Note: the PDK is modified. The flow below ran on ASAP7 with modified .lib files, in which the cells' delays, pin capacitances and power were randomly rescaled. The results are therefore not those of the original ASAP7. The other PDK files (.lef, .gds, wire RC) are unchanged.

===== src/rtl/wb_slave_regfile_if.sv =====
// rtl/wb_slave_regfile_if.sv - Wishbone B4 pipelined bus bundle for the register file slave
interface wb_slave_regfile_if #(
  parameter int ADDR_WIDTH = 16,
  parameter int DATA_WIDTH = 32,
  parameter int GRANULE    = 8
);
  localparam int SEL_WIDTH = DATA_WIDTH / GRANULE;

  logic                  cyc_i;
  logic                  stb_i;
  logic                  we_i;
  logic [ADDR_WIDTH-1:0] adr_i;
  logic [DATA_WIDTH-1:0] dat_i;
  logic [SEL_WIDTH-1:0]  sel_i;
  logic [DATA_WIDTH-1:0] dat_o;
  logic                  ack_o;
  logic                  err_o;
  logic                  stall_o;

  modport master (
    output cyc_i, stb_i, we_i, adr_i, dat_i, sel_i,
    input  dat_o, ack_o, err_o, stall_o
  );

  modport slave (
    input  cyc_i, stb_i, we_i, adr_i, dat_i, sel_i,
    output dat_o, ack_o, err_o, stall_o
  );
endinterface


===== src/rtl/wb_slave_regfile.sv =====
// rtl/wb_slave_regfile.sv - Wishbone pipelined slave with byte-lane writable register file
// Register 0 is a read-only ID; one request outstanding, optional wait states.
module wb_slave_regfile #(
  parameter int                     ADDR_WIDTH   = 16,
  parameter int                     DATA_WIDTH   = 32,
  parameter int                     GRANULE      = 8,
  parameter int                     REGISTER_NUM = 16,
  parameter int                     WAIT_STATES  = 0,
  parameter logic [DATA_WIDTH-1:0]  ID_VALUE     = 32'h5742_0001
) (
  input  logic                  clk_i,
  input  logic                  rst_i,
  wb_slave_regfile_if.slave     bus
);
  localparam int SEL_WIDTH = DATA_WIDTH / GRANULE;
  localparam int IDX_W     = (REGISTER_NUM > 1) ? $clog2(REGISTER_NUM) : 1;

  typedef enum logic [1:0] {S_IDLE, S_WAIT, S_RESP} state_t;

  state_t                state, state_nx;
  logic [3:0]            wait_cnt;
  logic                  req_we;
  logic                  req_err;
  logic [IDX_W-1:0]      req_idx;
  logic [DATA_WIDTH-1:0] req_dat;
  logic [SEL_WIDTH-1:0]  req_sel;
  logic [DATA_WIDTH-1:0] dat_q;
  logic [DATA_WIDTH-1:0] rd_data;
  logic [DATA_WIDTH-1:0] dat_nx;
  logic [DATA_WIDTH-1:0] regs [REGISTER_NUM];
  logic                  stall;
  logic                  accept;
  logic                  bad_idx;
  logic                  resp_live;
  logic                  ack;
  logic                  err;

  assign stall     = (state == S_WAIT);
  assign accept    = bus.cyc_i & bus.stb_i & ~stall;
  assign bad_idx   = (bus.adr_i >= ADDR_WIDTH'(REGISTER_NUM));
  // Dropping cyc_i kills the response in the same cycle it would be driven.
  assign resp_live = (state == S_RESP) & bus.cyc_i;
  assign ack       = resp_live & ~req_err;
  assign err       = resp_live & req_err;

  assign bus.stall_o = stall;
  assign bus.ack_o   = ack;
  assign bus.err_o   = err;
  assign bus.dat_o   = dat_nx;

  always_comb begin
    state_nx = state;
    case (state)
      S_IDLE: begin
        if (accept) state_nx = (WAIT_STATES > 0) ? S_WAIT : S_RESP;
      end
      S_WAIT: begin
        if (!bus.cyc_i)          state_nx = S_IDLE;
        else if (wait_cnt == '0) state_nx = S_RESP;
      end
      S_RESP: begin
        if (accept) state_nx = (WAIT_STATES > 0) ? S_WAIT : S_RESP;
        else        state_nx = S_IDLE;
      end
      default: state_nx = S_IDLE;
    endcase
  end

  always_ff @(posedge clk_i or posedge rst_i) begin
    if (rst_i) begin
      state    <= S_IDLE;
      wait_cnt <= '0;
    end else begin
      state <= state_nx;
      if (accept)
        wait_cnt <= 4'(WAIT_STATES - 1);
      else if (stall && wait_cnt != '0)
        wait_cnt <= wait_cnt - 4'd1;
    end
  end

  always_ff @(posedge clk_i or posedge rst_i) begin
    if (rst_i) begin
      req_we  <= 1'b0;
      req_err <= 1'b0;
      req_idx <= '0;
      req_dat <= '0;
      req_sel <= '0;
    end else if (accept) begin
      req_we  <= bus.we_i;
      req_err <= bad_idx | (bus.we_i & (bus.adr_i == '0));
      req_idx <= bus.adr_i[IDX_W-1:0];
      req_dat <= bus.dat_i;
      req_sel <= bus.sel_i;
    end
  end

  always_comb begin
    rd_data = ID_VALUE;
    if (req_idx != '0) rd_data = regs[req_idx];
  end

  // Read data and error zeros are registered so dat_o holds between responses.
  always_comb begin
    dat_nx = dat_q;
    if (resp_live) begin
      if (req_err)      dat_nx = '0;
      else if (!req_we) dat_nx = rd_data;
    end
  end

  always_ff @(posedge clk_i or posedge rst_i) begin
    if (rst_i) dat_q <= '0;
    else       dat_q <= dat_nx;
  end

  always_ff @(posedge clk_i or posedge rst_i) begin
    if (rst_i) begin
      for (int i = 0; i < REGISTER_NUM; i++) regs[i] <= '0;
    end else if (ack && req_we) begin
      for (int k = 0; k < SEL_WIDTH; k++) begin
        if (req_sel[k]) regs[req_idx][k*GRANULE +: GRANULE] <= req_dat[k*GRANULE +: GRANULE];
      end
    end
  end
endmodule


===== src/flat_wrapper.sv =====
// flat-port wrapper written by rule: the top's interface ports become plain ports
module wb_slave_regfile_flat 
#(
  parameter int                     ADDR_WIDTH   = 16,
  parameter int                     DATA_WIDTH   = 32,
  parameter int                     GRANULE      = 8,
  parameter int                     REGISTER_NUM = 16,
  parameter int                     WAIT_STATES  = 0,
  parameter logic [DATA_WIDTH-1:0]  ID_VALUE     = 32'h5742_0001
)
  (clk_i, rst_i, bus_cyc_i, bus_stb_i, bus_we_i, bus_adr_i, bus_dat_i, bus_sel_i, bus_dat_o, bus_ack_o, bus_err_o, bus_stall_o);
  wb_slave_regfile_if #(.ADDR_WIDTH(ADDR_WIDTH), .DATA_WIDTH(DATA_WIDTH), .GRANULE(GRANULE)) bus_i ();
  input  logic clk_i;
  input  logic rst_i;
  input wire logic [$bits(bus_i.cyc_i)-1:0] bus_cyc_i;
  input wire logic [$bits(bus_i.stb_i)-1:0] bus_stb_i;
  input wire logic [$bits(bus_i.we_i)-1:0] bus_we_i;
  input wire logic [$bits(bus_i.adr_i)-1:0] bus_adr_i;
  input wire logic [$bits(bus_i.dat_i)-1:0] bus_dat_i;
  input wire logic [$bits(bus_i.sel_i)-1:0] bus_sel_i;
  output wire logic [$bits(bus_i.dat_o)-1:0] bus_dat_o;
  output wire logic [$bits(bus_i.ack_o)-1:0] bus_ack_o;
  output wire logic [$bits(bus_i.err_o)-1:0] bus_err_o;
  output wire logic [$bits(bus_i.stall_o)-1:0] bus_stall_o;
  assign bus_i.cyc_i = bus_cyc_i;
  assign bus_i.stb_i = bus_stb_i;
  assign bus_i.we_i = bus_we_i;
  assign bus_i.adr_i = bus_adr_i;
  assign bus_i.dat_i = bus_dat_i;
  assign bus_i.sel_i = bus_sel_i;
  assign bus_dat_o = bus_i.dat_o;
  assign bus_ack_o = bus_i.ack_o;
  assign bus_err_o = bus_i.err_o;
  assign bus_stall_o = bus_i.stall_o;
  wb_slave_regfile #(.ADDR_WIDTH(ADDR_WIDTH), .DATA_WIDTH(DATA_WIDTH), .GRANULE(GRANULE), .REGISTER_NUM(REGISTER_NUM), .WAIT_STATES(WAIT_STATES), .ID_VALUE(ID_VALUE)) u_core (.clk_i(clk_i), .rst_i(rst_i), .bus(bus_i));
endmodule

===== config.mk =====
export PLATFORM = asap7
export DESIGN_NAME = wb_slave_regfile_flat
export DESIGN_NICKNAME = d
export VERILOG_FILES = /design/src/rtl/wb_slave_regfile_if.sv /design/src/rtl/wb_slave_regfile.sv /design/src/flat_wrapper.sv
export SDC_FILE = /design/constraint.sdc
export NUM_CORES = 1
export LEC_CHECK = 0
export BUFFER_PORTS_ARGS = -buffer_cell BUFx4_ASAP7_75t_R
export CORE_MARGIN = 1.5
export CORE_UTILIZATION = 42
export CORNER = TC
export DETAILED_ROUTE_END_ITERATION = 16
export GPL_ROUTABILITY_DRIVEN = 0
export GPL_TIMING_DRIVEN = 1
export SLEW_MARGIN = 20
export SYNTH_ARGS = -nofsm -noshare
export SYNTH_HDL_FRONTEND = slang
export SYNTH_SLANG_ARGS = --single-unit
export TC_NLDM_LIB_FILES = /design/modified/asap7sc7p5t_AO_RVT_TT_nldm_211120.lib /design/modified/asap7sc7p5t_INVBUF_RVT_TT_nldm_220122.lib /design/modified/asap7sc7p5t_OA_RVT_TT_nldm_211120.lib /design/modified/asap7sc7p5t_SIMPLE_RVT_TT_nldm_211120.lib /design/modified/asap7sc7p5t_SEQ_RVT_TT_nldm_220123.lib

===== constraint.sdc =====
# times in ps, capacitances in fF
create_clock -name clk_i -period 2960 [get_ports clk_i]
set_clock_uncertainty 10 [all_clocks]
set_input_delay 592 -clock clk_i [delete_from_list [all_inputs] [get_ports clk_i]]
set_output_delay 592 -clock clk_i [all_outputs]
set_load 2 [all_outputs]

===== asap7_excerpts/config.mk =====
# Some lines of asap7/config.mk
# The design's config.mk overrides what is set with ?=.
export DONT_USE_CELLS          = *x1p*_ASAP7* *xp*_ASAP7*
export DONT_USE_CELLS          += SDF* ICG*
export IO_PLACER_H             ?= M4
export IO_PLACER_V             ?= M5
export MIN_ROUTING_LAYER       ?= M2
export MIN_CLK_ROUTING_LAYER   ?= M4
export MAX_ROUTING_LAYER       ?= M7

===== asap7_excerpts/tech.lef =====
# Some lines of asap7/lef/asap7_tech_1x_201209.lef
LAYER M1
  TYPE ROUTING ;
  DIRECTION VERTICAL ;
  PITCH 0.036 ;
  WIDTH 0.018 ;
END M1
LAYER M2
  TYPE ROUTING ;
  DIRECTION HORIZONTAL ;
  WIDTH 0.018 ;
  PITCH 0.045 0.036 ;
END M2
LAYER M3
  TYPE ROUTING ;
  DIRECTION VERTICAL ;
  PITCH 0.036 ;
  WIDTH 0.018 ;
END M3
LAYER M4
  TYPE ROUTING ;
  DIRECTION HORIZONTAL ;
  PITCH 0.048 ;
  WIDTH 0.024 ;
END M4
LAYER M5
  TYPE ROUTING ;
  DIRECTION VERTICAL ;
  PITCH 0.048 ;
  WIDTH 0.024 ;
END M5
LAYER M6
  TYPE ROUTING ;
  DIRECTION HORIZONTAL ;
  PITCH 0.064 ;
  WIDTH 0.032 ;
END M6
LAYER M7
  TYPE ROUTING ;
  DIRECTION VERTICAL ;
  PITCH 0.064 ;
  WIDTH 0.032 ;
  TYPE ROUTING ;
  DIRECTION VERTICAL ;
END M7
# Some lines of asap7/lef/asap7sc7p5t_28_R_1x_220121a.lef
SITE asap7sc7p5t
  CLASS CORE ;
  SIZE 0.054 BY 0.270 ;
END asap7sc7p5t

===== asap7_excerpts/setRC.tcl =====
# Some lines of asap7/setRC.tcl
# Resistance in kohm and capacitance in fF, per um of wire. Final timing uses extracted values instead.
set_layer_rc -layer M2 -resistance 4.62311E-02 -capacitance 1.84542E-01
set_layer_rc -layer M3 -resistance 3.63251E-02 -capacitance 1.53955E-01
set_layer_rc -layer M4 -resistance 2.03083E-02 -capacitance 1.89434E-01
set_layer_rc -layer M5 -resistance 1.93005E-02 -capacitance 1.71593E-01
set_layer_rc -layer M6 -resistance 1.18619E-02 -capacitance 1.76146E-01
set_layer_rc -layer M7 -resistance 1.25311E-02 -capacitance 1.47030E-01
set_wire_rc -signal -resistance 3.23151E-02 -capacitance 1.73323E-01
set_wire_rc -clock -resistance 5.13971E-02 -capacitance 1.44549E-01

===== asap7_excerpts/modified/cells.lib =====
/* Modified .lib (not the original ASAP7 values) */
/* An excerpt, not the whole library; the values are the modified ones that the flow read. It holds,
   for a selection of cell families, the type with the most total area after synthesis. Some cells
   of the worst setup path after layout are included. Some of that path's arcs have their delay
   table, with only the index points near the path's slews and loads. Of an arc's conditions, only
   those that set its delay on the path are kept. Further tables are examples, with their first few
   index points only. All files have the units and conditions of the first. Everything else is left
   out. */
/* /design/modified/asap7sc7p5t_AO_RVT_TT_nldm_211120.lib (modified) */
library (asap7sc7p5t_AO_RVT_TT_nldm_211120) {
  delay_model : table_lookup;
  capacitive_load_unit (1,ff);
  leakage_power_unit : "1pW";
  time_unit : "1ps";
  voltage_unit : "1V";
  input_threshold_pct_fall : 50;
  input_threshold_pct_rise : 50;
  nom_voltage : 0.7;
  output_threshold_pct_fall : 50;
  output_threshold_pct_rise : 50;
  slew_lower_threshold_pct_fall : 10;
  slew_lower_threshold_pct_rise : 10;
  slew_upper_threshold_pct_fall : 90;
  slew_upper_threshold_pct_rise : 90;
  lu_table_template (delay_template_7x7_x1) {
    variable_1 : input_net_transition;
    variable_2 : total_output_net_capacitance;
  }
  power_lut_template (power_template_7x7_x1) {
    variable_1 : input_transition_time;
    variable_2 : total_output_net_capacitance;
  }
  cell (AO221x1_ASAP7_75t_R) {
    area : 0.1458;
    pin (Y) {
      direction : output;
      function : "(A1 * A2) + (B1 * B2) + (C)";
      timing () {
        related_pin : "C";
        timing_sense : positive_unate;
        timing_type : combinational;
        when : "(A1 * !A2 * B1 * !B2)";
        cell_fall (delay_template_7x7_x1) {
          index_1 ("10, 20, 40");
          index_2 ("1.44, 2.88");
          values ( \
            "35.8819, 42.1337", \
            "38.4792, 44.7213", \
            "43.4516, 49.7183" \
          );
        }
      }
    }
    pin (A1) {
      direction : input;
      capacitance : 0.665393;
    }
    pin (A2) {
      direction : input;
      capacitance : 0.617024;
    }
    pin (B1) {
      direction : input;
      capacitance : 0.730149;
    }
    pin (B2) {
      direction : input;
      capacitance : 0.683785;
    }
    pin (C) {
      direction : input;
      capacitance : 0.679138;
    }
  }
  cell (AOI21x1_ASAP7_75t_R) {
    area : 0.11664;
    leakage_power () {
      value : 107.915;
    }
    pin (Y) {
      direction : output;
      function : "(!A1 * !B) + (!A2 * !B)";
      internal_power () {
        related_pin : "B";
        when : "(!A1 * !A2)";
        rise_power (power_template_7x7_x1) {
          index_1 ("5, 10");
          index_2 ("0.36, 0.72");
          values ( \
            "0.220682, 0.224115", \
            "0.215683, 0.219954" \
          );
        }
      }
    }
    pin (A1) {
      direction : input;
      capacitance : 1.56865;
    }
    pin (A2) {
      direction : input;
      capacitance : 1.35824;
    }
    pin (B) {
      direction : input;
      capacitance : 1.59946;
    }
  }
}
/* /design/modified/asap7sc7p5t_INVBUF_RVT_TT_nldm_220122.lib (modified) */
library (asap7sc7p5t_INVBUF_RVT_TT_nldm_211120) {
  lu_table_template (delay_template_7x7_x1) {
    variable_1 : input_net_transition;
    variable_2 : total_output_net_capacitance;
  }
  cell (BUFx2_ASAP7_75t_R) {
    area : 0.0729;
    leakage_power () {
      value : 113.234;
    }
    pin (Y) {
      direction : output;
      function : "A";
    }
    pin (A) {
      direction : input;
      capacitance : 0.507565;
    }
  }
  cell (BUFx3_ASAP7_75t_R) {
    area : 0.08748;
    pin (Y) {
      direction : output;
      function : "A";
      timing () {
        related_pin : "A";
        timing_sense : positive_unate;
        timing_type : combinational;
        cell_fall (delay_template_7x7_x1) {
          index_1 ("80, 160, 320");
          index_2 ("11.52, 23.04, 46.08");
          values ( \
            "51.8292, 64.8993, 90.6628", \
            "64.8821, 78.1575, 103.957", \
            "82.9843, 96.495, 122.132" \
          );
        }
      }
    }
    pin (A) {
      direction : input;
      capacitance : 0.59811;
    }
  }
  cell (BUFx4_ASAP7_75t_R) {
    area : 0.10206;
    pin (Y) {
      direction : output;
      function : "A";
      timing () {
        related_pin : "A";
        timing_sense : positive_unate;
        timing_type : combinational;
        cell_fall (delay_template_7x7_x1) {
          index_1 ("5, 10, 20, 40");
          index_2 ("2.88, 5.76, 11.52");
          values ( \
            "27.0213, 30.7771, 36.8937", \
            "28.7309, 32.4649, 38.5825", \
            "32.4167, 36.1635, 42.284", \
            "40.0789, 43.8211, 49.9309" \
          );
        }
      }
    }
    pin (A) {
      direction : input;
      capacitance : 0.511813;
    }
  }
  cell (INVx1_ASAP7_75t_R) {
    area : 0.04374;
    leakage_power () {
      value : 30.1837;
    }
    pin (Y) {
      direction : output;
      function : "!A";
      timing () {
        related_pin : "A";
        timing_sense : negative_unate;
        timing_type : combinational;
        cell_rise (delay_template_7x7_x1) {
          index_1 ("5, 10");
          index_2 ("0.72, 1.44, 2.88");
          values ( \
            "8.28858, 11.8095, 18.6906", \
            "10.4392, 13.9391, 20.7755" \
          );
        }
      }
    }
    pin (A) {
      direction : input;
      capacitance : 0.731515;
    }
  }
}
/* /design/modified/asap7sc7p5t_OA_RVT_TT_nldm_211120.lib (modified) */
library (asap7sc7p5t_OA_RVT_TT_nldm_211120) {
  lu_table_template (delay_template_7x7_x1) {
    variable_1 : input_net_transition;
    variable_2 : total_output_net_capacitance;
  }
  cell (OA211x2_ASAP7_75t_R) {
    area : 0.11664;
    pin (Y) {
      direction : output;
      function : "(A1 * B * C) + (A2 * B * C)";
      timing () {
        related_pin : "C";
        timing_sense : positive_unate;
        timing_type : combinational;
        when : "(A1 * A2 * B)";
        cell_fall (delay_template_7x7_x1) {
          index_1 ("10, 20, 40, 80, 160");
          index_2 ("1.44, 2.88, 5.76, 11.52, 23.04");
          values ( \
            "54.4935, 60.2442, 69.3248, 84.3807, 111.954", \
            "59.3666, 65.1111, 74.1495, 89.352, 116.926", \
            "70.1813, 75.9174, 85.0112, 100.233, 127.789", \
            "90.3687, 96.1981, 105.308, 120.523, 148.012", \
            "121.964, 128.444, 138.455, 154.161, 181.976" \
          );
        }
      }
      timing () {
        related_pin : "C";
        timing_sense : positive_unate;
        timing_type : combinational;
        when : "(A1 * !A2 * B)";
        cell_fall (delay_template_7x7_x1) {
          index_1 ("10, 20, 40, 80, 160");
          index_2 ("1.44, 2.88, 5.76, 11.52, 23.04");
          values ( \
            "53.8017, 59.7683, 69.1527, 84.6794, 112.462", \
            "58.7687, 64.7191, 74.1123, 89.6392, 117.422", \
            "69.6172, 75.5794, 84.9273, 100.448, 128.252", \
            "89.7771, 95.8515, 105.198, 120.824, 148.634", \
            "120.814, 127.608, 137.904, 154.133, 182.355" \
          );
        }
      }
    }
    pin (A1) {
      direction : input;
      capacitance : 0.536901;
    }
    pin (A2) {
      direction : input;
      capacitance : 0.568599;
    }
    pin (B) {
      direction : input;
      capacitance : 0.433193;
    }
    pin (C) {
      direction : input;
      capacitance : 0.444899;
    }
  }
  cell (OA21x2_ASAP7_75t_R) {
    area : 0.10206;
    leakage_power () {
      value : 101.359;
    }
    pin (Y) {
      direction : output;
      function : "(A1 * B) + (A2 * B)";
    }
    pin (A1) {
      direction : input;
      capacitance : 0.610152;
    }
    pin (A2) {
      direction : input;
      capacitance : 0.64338;
    }
    pin (B) {
      direction : input;
      capacitance : 0.629919;
    }
  }
}
/* /design/modified/asap7sc7p5t_SIMPLE_RVT_TT_nldm_211120.lib (modified) */
library (asap7sc7p5t_SIMPLE_RVT_TT_nldm_211120) {
  lu_table_template (delay_template_7x7_x1) {
    variable_1 : input_net_transition;
    variable_2 : total_output_net_capacitance;
  }
  power_lut_template (power_template_7x7_x1) {
    variable_1 : input_transition_time;
    variable_2 : total_output_net_capacitance;
  }
  cell (AND2x2_ASAP7_75t_R) {
    area : 0.08748;
    leakage_power () {
      value : 97.3609;
    }
    pin (Y) {
      direction : output;
      function : "(A * B)";
      timing () {
        related_pin : "A";
        timing_sense : positive_unate;
        timing_type : combinational;
        cell_rise (delay_template_7x7_x1) {
          index_1 ("5, 10");
          index_2 ("1.44, 2.88, 5.76");
          values ( \
            "21.9762, 26.0286, 33.0692", \
            "23.3461, 27.3862, 34.454" \
          );
        }
      }
    }
    pin (A) {
      direction : input;
      capacitance : 0.584824;
    }
    pin (B) {
      direction : input;
      capacitance : 0.63685;
    }
  }
  cell (NAND2x1_ASAP7_75t_R) {
    area : 0.08748;
    leakage_power () {
      value : 72.9884;
    }
    pin (Y) {
      direction : output;
      function : "(!A) + (!B)";
      internal_power () {
        related_pin : "B";
        rise_power (power_template_7x7_x1) {
          index_1 ("5, 10, 20");
          index_2 ("0.72, 1.44, 2.88");
          values ( \
            "0.250125, 0.260074, 0.268133", \
            "0.240284, 0.24808, 0.257097", \
            "0.23055, 0.236482, 0.245466" \
          );
        }
      }
    }
    pin (A) {
      direction : input;
      capacitance : 1.0793;
    }
    pin (B) {
      direction : input;
      capacitance : 1.07946;
    }
  }
  cell (NAND2x2_ASAP7_75t_R) {
    area : 0.1458;
    pin (Y) {
      direction : output;
      function : "(!A) + (!B)";
      timing () {
        related_pin : "B";
        timing_sense : negative_unate;
        timing_type : combinational;
        cell_rise (delay_template_7x7_x1) {
          index_1 ("20, 40");
          index_2 ("5.76, 11.52");
          values ( \
            "24.8535, 37.4394", \
            "32.7895, 45.7929" \
          );
        }
      }
    }
    pin (A) {
      direction : input;
      capacitance : 2.09503;
    }
    pin (B) {
      direction : input;
      capacitance : 2.22308;
    }
  }
  cell (NOR2x1_ASAP7_75t_R) {
    area : 0.08748;
    leakage_power () {
      value : 77.9597;
    }
    pin (Y) {
      direction : output;
      function : "(!A * !B)";
    }
    pin (A) {
      direction : input;
      capacitance : 1.29175;
    }
    pin (B) {
      direction : input;
      capacitance : 1.31216;
    }
  }
  cell (NOR2x2_ASAP7_75t_R) {
    area : 0.1458;
    pin (Y) {
      direction : output;
      function : "(!A * !B)";
      timing () {
        related_pin : "B";
        timing_sense : negative_unate;
        timing_type : combinational;
        cell_fall (delay_template_7x7_x1) {
          index_1 ("20, 40, 80");
          index_2 ("1.44, 2.88");
          values ( \
            "14.2826, 18.0834", \
            "18.6559, 23.8872", \
            "24.631, 31.6346" \
          );
        }
      }
    }
    pin (A) {
      direction : input;
      capacitance : 2.49072;
    }
    pin (B) {
      direction : input;
      capacitance : 2.64557;
    }
  }
  cell (OR2x2_ASAP7_75t_R) {
    area : 0.08748;
    leakage_power () {
      value : 115.643;
    }
    pin (Y) {
      direction : output;
      function : "(A) + (B)";
      timing () {
        related_pin : "A";
        timing_sense : positive_unate;
        timing_type : combinational;
        cell_rise (delay_template_7x7_x1) {
          index_1 ("5, 10");
          index_2 ("1.44, 2.88, 5.76");
          values ( \
            "14.5783, 17.2365, 21.9918", \
            "15.9683, 18.6391, 23.3966" \
          );
        }
      }
    }
    pin (A) {
      direction : input;
      capacitance : 0.663799;
    }
    pin (B) {
      direction : input;
      capacitance : 0.682201;
    }
  }
  cell (TIEHIx1_ASAP7_75t_R) {
    area : 0.04374;
    leakage_power () {
      value : 0.832991;
    }
    pin (H) {
      direction : output;
      function : "1";
    }
  }
}
/* /design/modified/asap7sc7p5t_SEQ_RVT_TT_nldm_220123.lib (modified) */
library (asap7sc7p5t_SEQ_RVT_TT_nldm_220123) {
  lu_table_template (delay_template_7x7) {
    variable_1 : input_net_transition;
    variable_2 : total_output_net_capacitance;
  }
  power_lut_template (passive_power_template_7x1) {
    variable_1 : input_transition_time;
  }
  cell (DFFASRHQNx1_ASAP7_75t_R) {
    area : 0.37908;
    leakage_power () {
      value : 176.019;
    }
    pin (QN) {
      direction : output;
      function : "IQN";
      timing () {
        related_pin : "CLK";
        timing_sense : non_unate;
        timing_type : rising_edge;
        cell_rise (delay_template_7x7) {
          index_1 ("5, 10, 20");
          index_2 ("0.72, 1.44, 2.88");
          values ( \
            "40.5159, 44.6134, 51.3513", \
            "41.8785, 45.9745, 52.717", \
            "44.5292, 48.639, 55.3742" \
          );
        }
      }
    }
    pin (CLK) {
      direction : input;
      capacitance : 0.449012;
      internal_power () {
        when : "(!D * !RESETN * !SETN * !QN)";
        rise_power (passive_power_template_7x1) {
          index_1 ("5, 10, 20");
          values ( \
            "0.293715, 0.290519, 0.285151" \
          );
        }
      }
    }
    pin (D) {
      direction : input;
      capacitance : 0.544829;
    }
    pin (RESETN) {
      direction : input;
      capacitance : 0.717596;
    }
    pin (SETN) {
      direction : input;
      capacitance : 1.04707;
    }
    ff (IQN,IQNN) {
      clear : "!SETN";
      clocked_on : "CLK";
      next_state : "!D";
      preset : "!RESETN";
    }
  }
}

(results with the modified .lib)
* Use of the excerpt's cells after synthesis
** Cells by type
- DFFASRHQNx1 :: number 587, area of all instances 222.520 µm²
- NAND2x1 :: number 585, area of all instances 51.176 µm²
- AOI21x1 :: number 421, area of all instances 49.105 µm²
- AND2x2 :: number 394, area of all instances 34.467 µm²
- OA21x2 :: number 181, area of all instances 18.473 µm²
- BUFx2 :: number 248, area of all instances 18.079 µm²
- OA211x2 :: number 65, area of all instances 7.582 µm²
- OR2x2 :: number 63, area of all instances 5.511 µm²
- NOR2x1 :: number 41, area of all instances 3.587 µm²
- AO221x1 :: number 24, area of all instances 3.499 µm²
- INVx1 :: number 79, area of all instances 3.455 µm²
- BUFx3 :: number 12, area of all instances 1.050 µm²
- NAND2x2 :: number 4, area of all instances 0.583 µm²
- NOR2x2 :: number 2, area of all instances 0.292 µm²
- TIEHIx1 :: number 1, area of all instances 0.044 µm²
- other types (14) :: number 252, area of all instances 29.291 µm²
- total :: number 2959, area of all instances 448.714 µm²

* Slew, load and delay along the final worst setup path
Extracted parasitics: loads include the wires, and delays are computed at the effective capacitance, not at the whole load.
** Launch
- Path kind :: input-to-output
- Input arrival :: 592.0 ps
** Arc by arc
- BUFx4 :: arc A->Y, edges fall->fall, wire delay to the input 0.0 ps, slew at the input 0.1 ps, output load 9.41 fF, arc delay 31.5 ps, arrival at the output 623.6 ps
- NAND2x2 :: arc B->Y, edges fall->rise, wire delay to the input 3.7 ps, slew at the input 29.4 ps, output load 6.18 fF, arc delay 29.3 ps, arrival at the output 656.5 ps
- NOR2x2 :: arc B->Y, edges rise->fall, wire delay to the input 0.5 ps, slew at the input 55.2 ps, output load 1.15 fF, arc delay 19.7 ps, arrival at the output 676.7 ps
- OA211x2 :: arc C->Y, edges fall->fall, wire delay to the input 0.1 ps, slew at the input 29.0 ps, output load 15.36 fF, arc delay 98.2 ps, arrival at the output 775.0 ps
- BUFx3 :: arc A->Y, edges fall->fall, wire delay to the input 2.8 ps, slew at the input 96.9 ps, output load 27.17 fF, arc delay 64.3 ps, arrival at the output 842.1 ps
- OA211x2 :: arc C->Y, edges fall->fall, wire delay to the input 16.7 ps, slew at the input 91.8 ps, output load 0.82 fF, arc delay 92.5 ps, arrival at the output 951.3 ps
- AO221x1 :: arc C->Y, edges fall->fall, wire delay to the input 0.1 ps, slew at the input 21.4 ps, output load 1.53 fF, arc delay 39.1 ps, arrival at the output 990.5 ps
- BUFx4 :: arc A->Y, edges fall->fall, wire delay to the input 0.2 ps, slew at the input 20.4 ps, output load 2.38 fF, arc delay 31.8 ps, arrival at the output 1022.6 ps
** End of the path
- Arrival time :: 1022.8 ps
- Data required time :: 2358.0 ps
- Slack :: 1335.2 ps

(results with the modified .lib)
==> impl_metrics.csv <==
group,metric,value,unit
synthesis,synth_top_area_share,49.6,%
placed_design,place_area,475,µm²
worst_setup_path,path_class,"input pin to output port",
worst_setup_path,cp_cell_sequence,"BUFx4 > NAND2x2 > NOR2x2 > OA211x2 > BUFx3 > OA211x2 > AO221x1 > BUFx4",
worst_setup_path,cp.arrival,1023,ps
grt,grt_use_total,10.6,%
worst_setup_path,r2r-start,"u_core.req_idx[1]",
worst_setup_path,worstPathRequired,2358,ps
clock_tree,cts_resized,0,
timing,fmax,0.615,GHz
synthesis,yosysMostFrequentCell,"DFFASRHQNx1",
worst_setup_path,slowest_stage,"OA211x2",
timing,finalCritPeriodShare,54.9,%
power_and_ir_drop,ir_worst_vdd,0.000955,V
outcome,violations,"max-slew violations",
drt,viasPerCell,8.02,
worst_setup_path,cp-startpoint,"bus_cyc_i",
synthesis,ys_top_cells_by_count,"DFFASRHQNx1, NAND2x1, AOI21x1",
finish,final_util,46.5,%
worst_setup_path,cpLargestDelayFamily,"compound AO/OA/AOI/OAI gates",
placed_design,io_buffers,90,
timing,worstMarginPinSlew,443,ps
timing,setup_viol,0,
clock_tree,clkTransAtPathRegs,17,ps
drt,dr.pass1.iters,4,
worst_setup_path,critPathCaptureType,"output port",
die,io_pins,92,
worst_setup_path,cp.depth,8,
drt,dr.first_iter.drc_count,796,
worst_setup_path,r2r_cells,9,
power_and_ir_drop,power.density,1070,nW/µm²
drt,wl_m4,979,µm
synthesis,synth-seq-area-share,49.6,%
clock_tree,cts_sinks,587,
synthesis,yosysWarningCount,1,
worst_setup_path,reg2reg_to,"u_core.dat_q[12]",
power_and_ir_drop,power.total,0.525,mW
finish,design_area,492,µm²
timing,max-slew-margin-rel,-38.4,%
power_and_ir_drop,p_leak,295,nW
synthesis,netlist_area,449,µm²
clock_tree,insertion_delay,99,ps
drt,wl_m3,5630,µm
synthesis,synth.distinct_cells,29,
drt,route.vias.total,30200,
grt,grt_pass1_wl,16600,µm
drt,routed_wl,11400,µm
job,maxCapViolCount,0,
grt,grt_max_degree,118,
die,rows,120,
drt,ant_nets,0,
timing,layout_min_cycle_time,1625,ps
clock_tree,postCtsSetupBuffers,0,
finish,fin_nets,3496,
worst_setup_path,max_stage_delay,98,ps
placed_design,dp_hpwl,7500,µm
worst_setup_path,critPathBufInv,3,
synthesis,synthArstFlopShare,100,%
die,start_util,42.4,%
timing,fin_setup_tns,0,ps
die,die-area,1270,µm²
drt,wl_per_cell,3.04,µm
synthesis,postSynthCellCount,2959,
finish,diodes,0,
clock_tree,cts_tree,"done",
clock_tree,numCtsBuffers,36,
timing,hold_viol,0,
finish,area_delta_synth_final,9.58,%
placed_design,dp.cells,3699,
die,core,1060,µm²
drt,drc,0,
synthesis,ys_ff_latch,587,
clock_tree,hold_buffers,0,
synthesis,synth_top_cell_by_area,"DFFASRHQNx1",
worst_setup_path,setup.worst_path.end,"bus_dat_o[3]",
clock_tree,cts_buffer_depth,3,
clock_tree,htreeDepth,2,
timing,maxSlewViolCount,67,
outcome,status,"finished, violations left",
drt,m2_length,4590,µm
worst_setup_path,critPathMaxFanout,32,
die,die_x,35.7,µm
grt,globalRouteOverflowTotal,0,
worst_setup_path,reg2reg_slack,2314,ps
clock_tree,root_buffer,"BUFx8",
hold_path,hold_class,"register to register",
worst_setup_path,crit_path_start_kind,"input pin",
synthesis,synth.area.top_cells,"DFFASRHQNx1, NAND2x1, AOI21x1",
synthesis,avgSynthCellArea,0.152,µm²
grt,grt_pass1_vias,25600,
die,die_h,35.7,µm
timing,grt_setup_unrepaired,"false",
finish,finalNonFillerCells,3763,
finish,drive_above_1_share,28.8,%
synthesis,ys.flop_type,"DFFASRHQNx1",
finish,fill_cells,5466,
[worst min-delay path by stage]
stage,start,endpoint,cells past startpoint
after floorplan,u_core.regs[305],u_core.regs[305],1
after global placement,u_core.regs[305],u_core.regs[305],1
after detailed placement,u_core.regs[305],u_core.regs[305],1
after CTS,u_core.regs[305],u_core.regs[305],1
after global routing,u_core.regs[310],u_core.regs[310],1
final,u_core.regs[305],u_core.regs[305],1
[power breakdown]
part	internal, mW	switching, mW
registers	0.216	0.0115
clock network	0.134	0.0838
logic	0.0275	0.0513
total	0.378	0.147
[registers in the layout, indices dropped and copies added (netlist names)]
register,count
u_core.dat_q,32
u_core.req_sel,4
u_core.regs,512
u_core.req_err,1
u_core.req_dat,32
u_core.state,1
u_core.req_we,1
u_core.req_idx,4
[routing by layer]
| metal | up-vias | global-route usage (%) | part of all wire (%) |
|---|---|---|---|
| M7 | - | 0 | 0 |
| M6 | 0 | 0 | 0.026 |
| M5 | 2 | 1.41 | 1.9 |
| M4 | 150 | 1.90 | 8.6 |
| M3 | 1706 | 21.5 | 49 |
| M2 | 18000 | 26.7 | 40 |
| M1 | 10300 | - | - |
[metrics by stage]
step / setup WS [ps] / hold WS [ps]
floorplan: 426 / 38.3
global placement: 1352 / 39.8
detailed placement: 1346 / 40.0
CTS: 1345 / 39.7
global route: 1331 / 41.0
finish: 1335 / 39.3
[cells in the final DEF, fill, tap and decap left out, types with 16 or more instances in the layout]
master       count
INVx1           78
DFFASRHQNx1    587
AOI21x1        421
OR3x1           23
AND3x1          42
OR2x2           63
NOR2x1          41
OA21x2         181
OR4x1           25
BUFx16f         32
AND2x2         394
BUFx4           90
AO21x1          18
NAND2x1        585
AND4x1          16
TIEHIx1        587
AO221x1         24
OA211x2         65
BUFx3           23
AO33x2         101
[kinds of logic after synthesis]
| group | share of synthesized area [%] |
|---|---|
| AOI/OAI and AO/OA | 21.5 |
| buffers and inverters | 5.30 |
| DFF | 49.6 |
| other | 0.0195 |
| and+or+nand+nor | 23.6 |
[final cells by class]
| type | instances | area [µm²] | share of cell area [%] |
|---|---|---|---|
| Tap cell | 301 | 8.78 | 1.79 |
| Tie cell | 588 | 25.7 | 5.23 |
| Inverter | 81 | 3.73 | 0.759 |
| Timing Repair Buffer | 124 | 13.7 | 2.79 |
| Clock buffer | 52 | 14.3 | 2.91 |
| Multi-Input combinational cell | 2021 | 202 | 41.1 |
| Sequential cell | 587 | 223 | 45.3 |
| Clock inverter | 9 | 0.569 | 0.116 |
(Power assumes the default switching activity.)
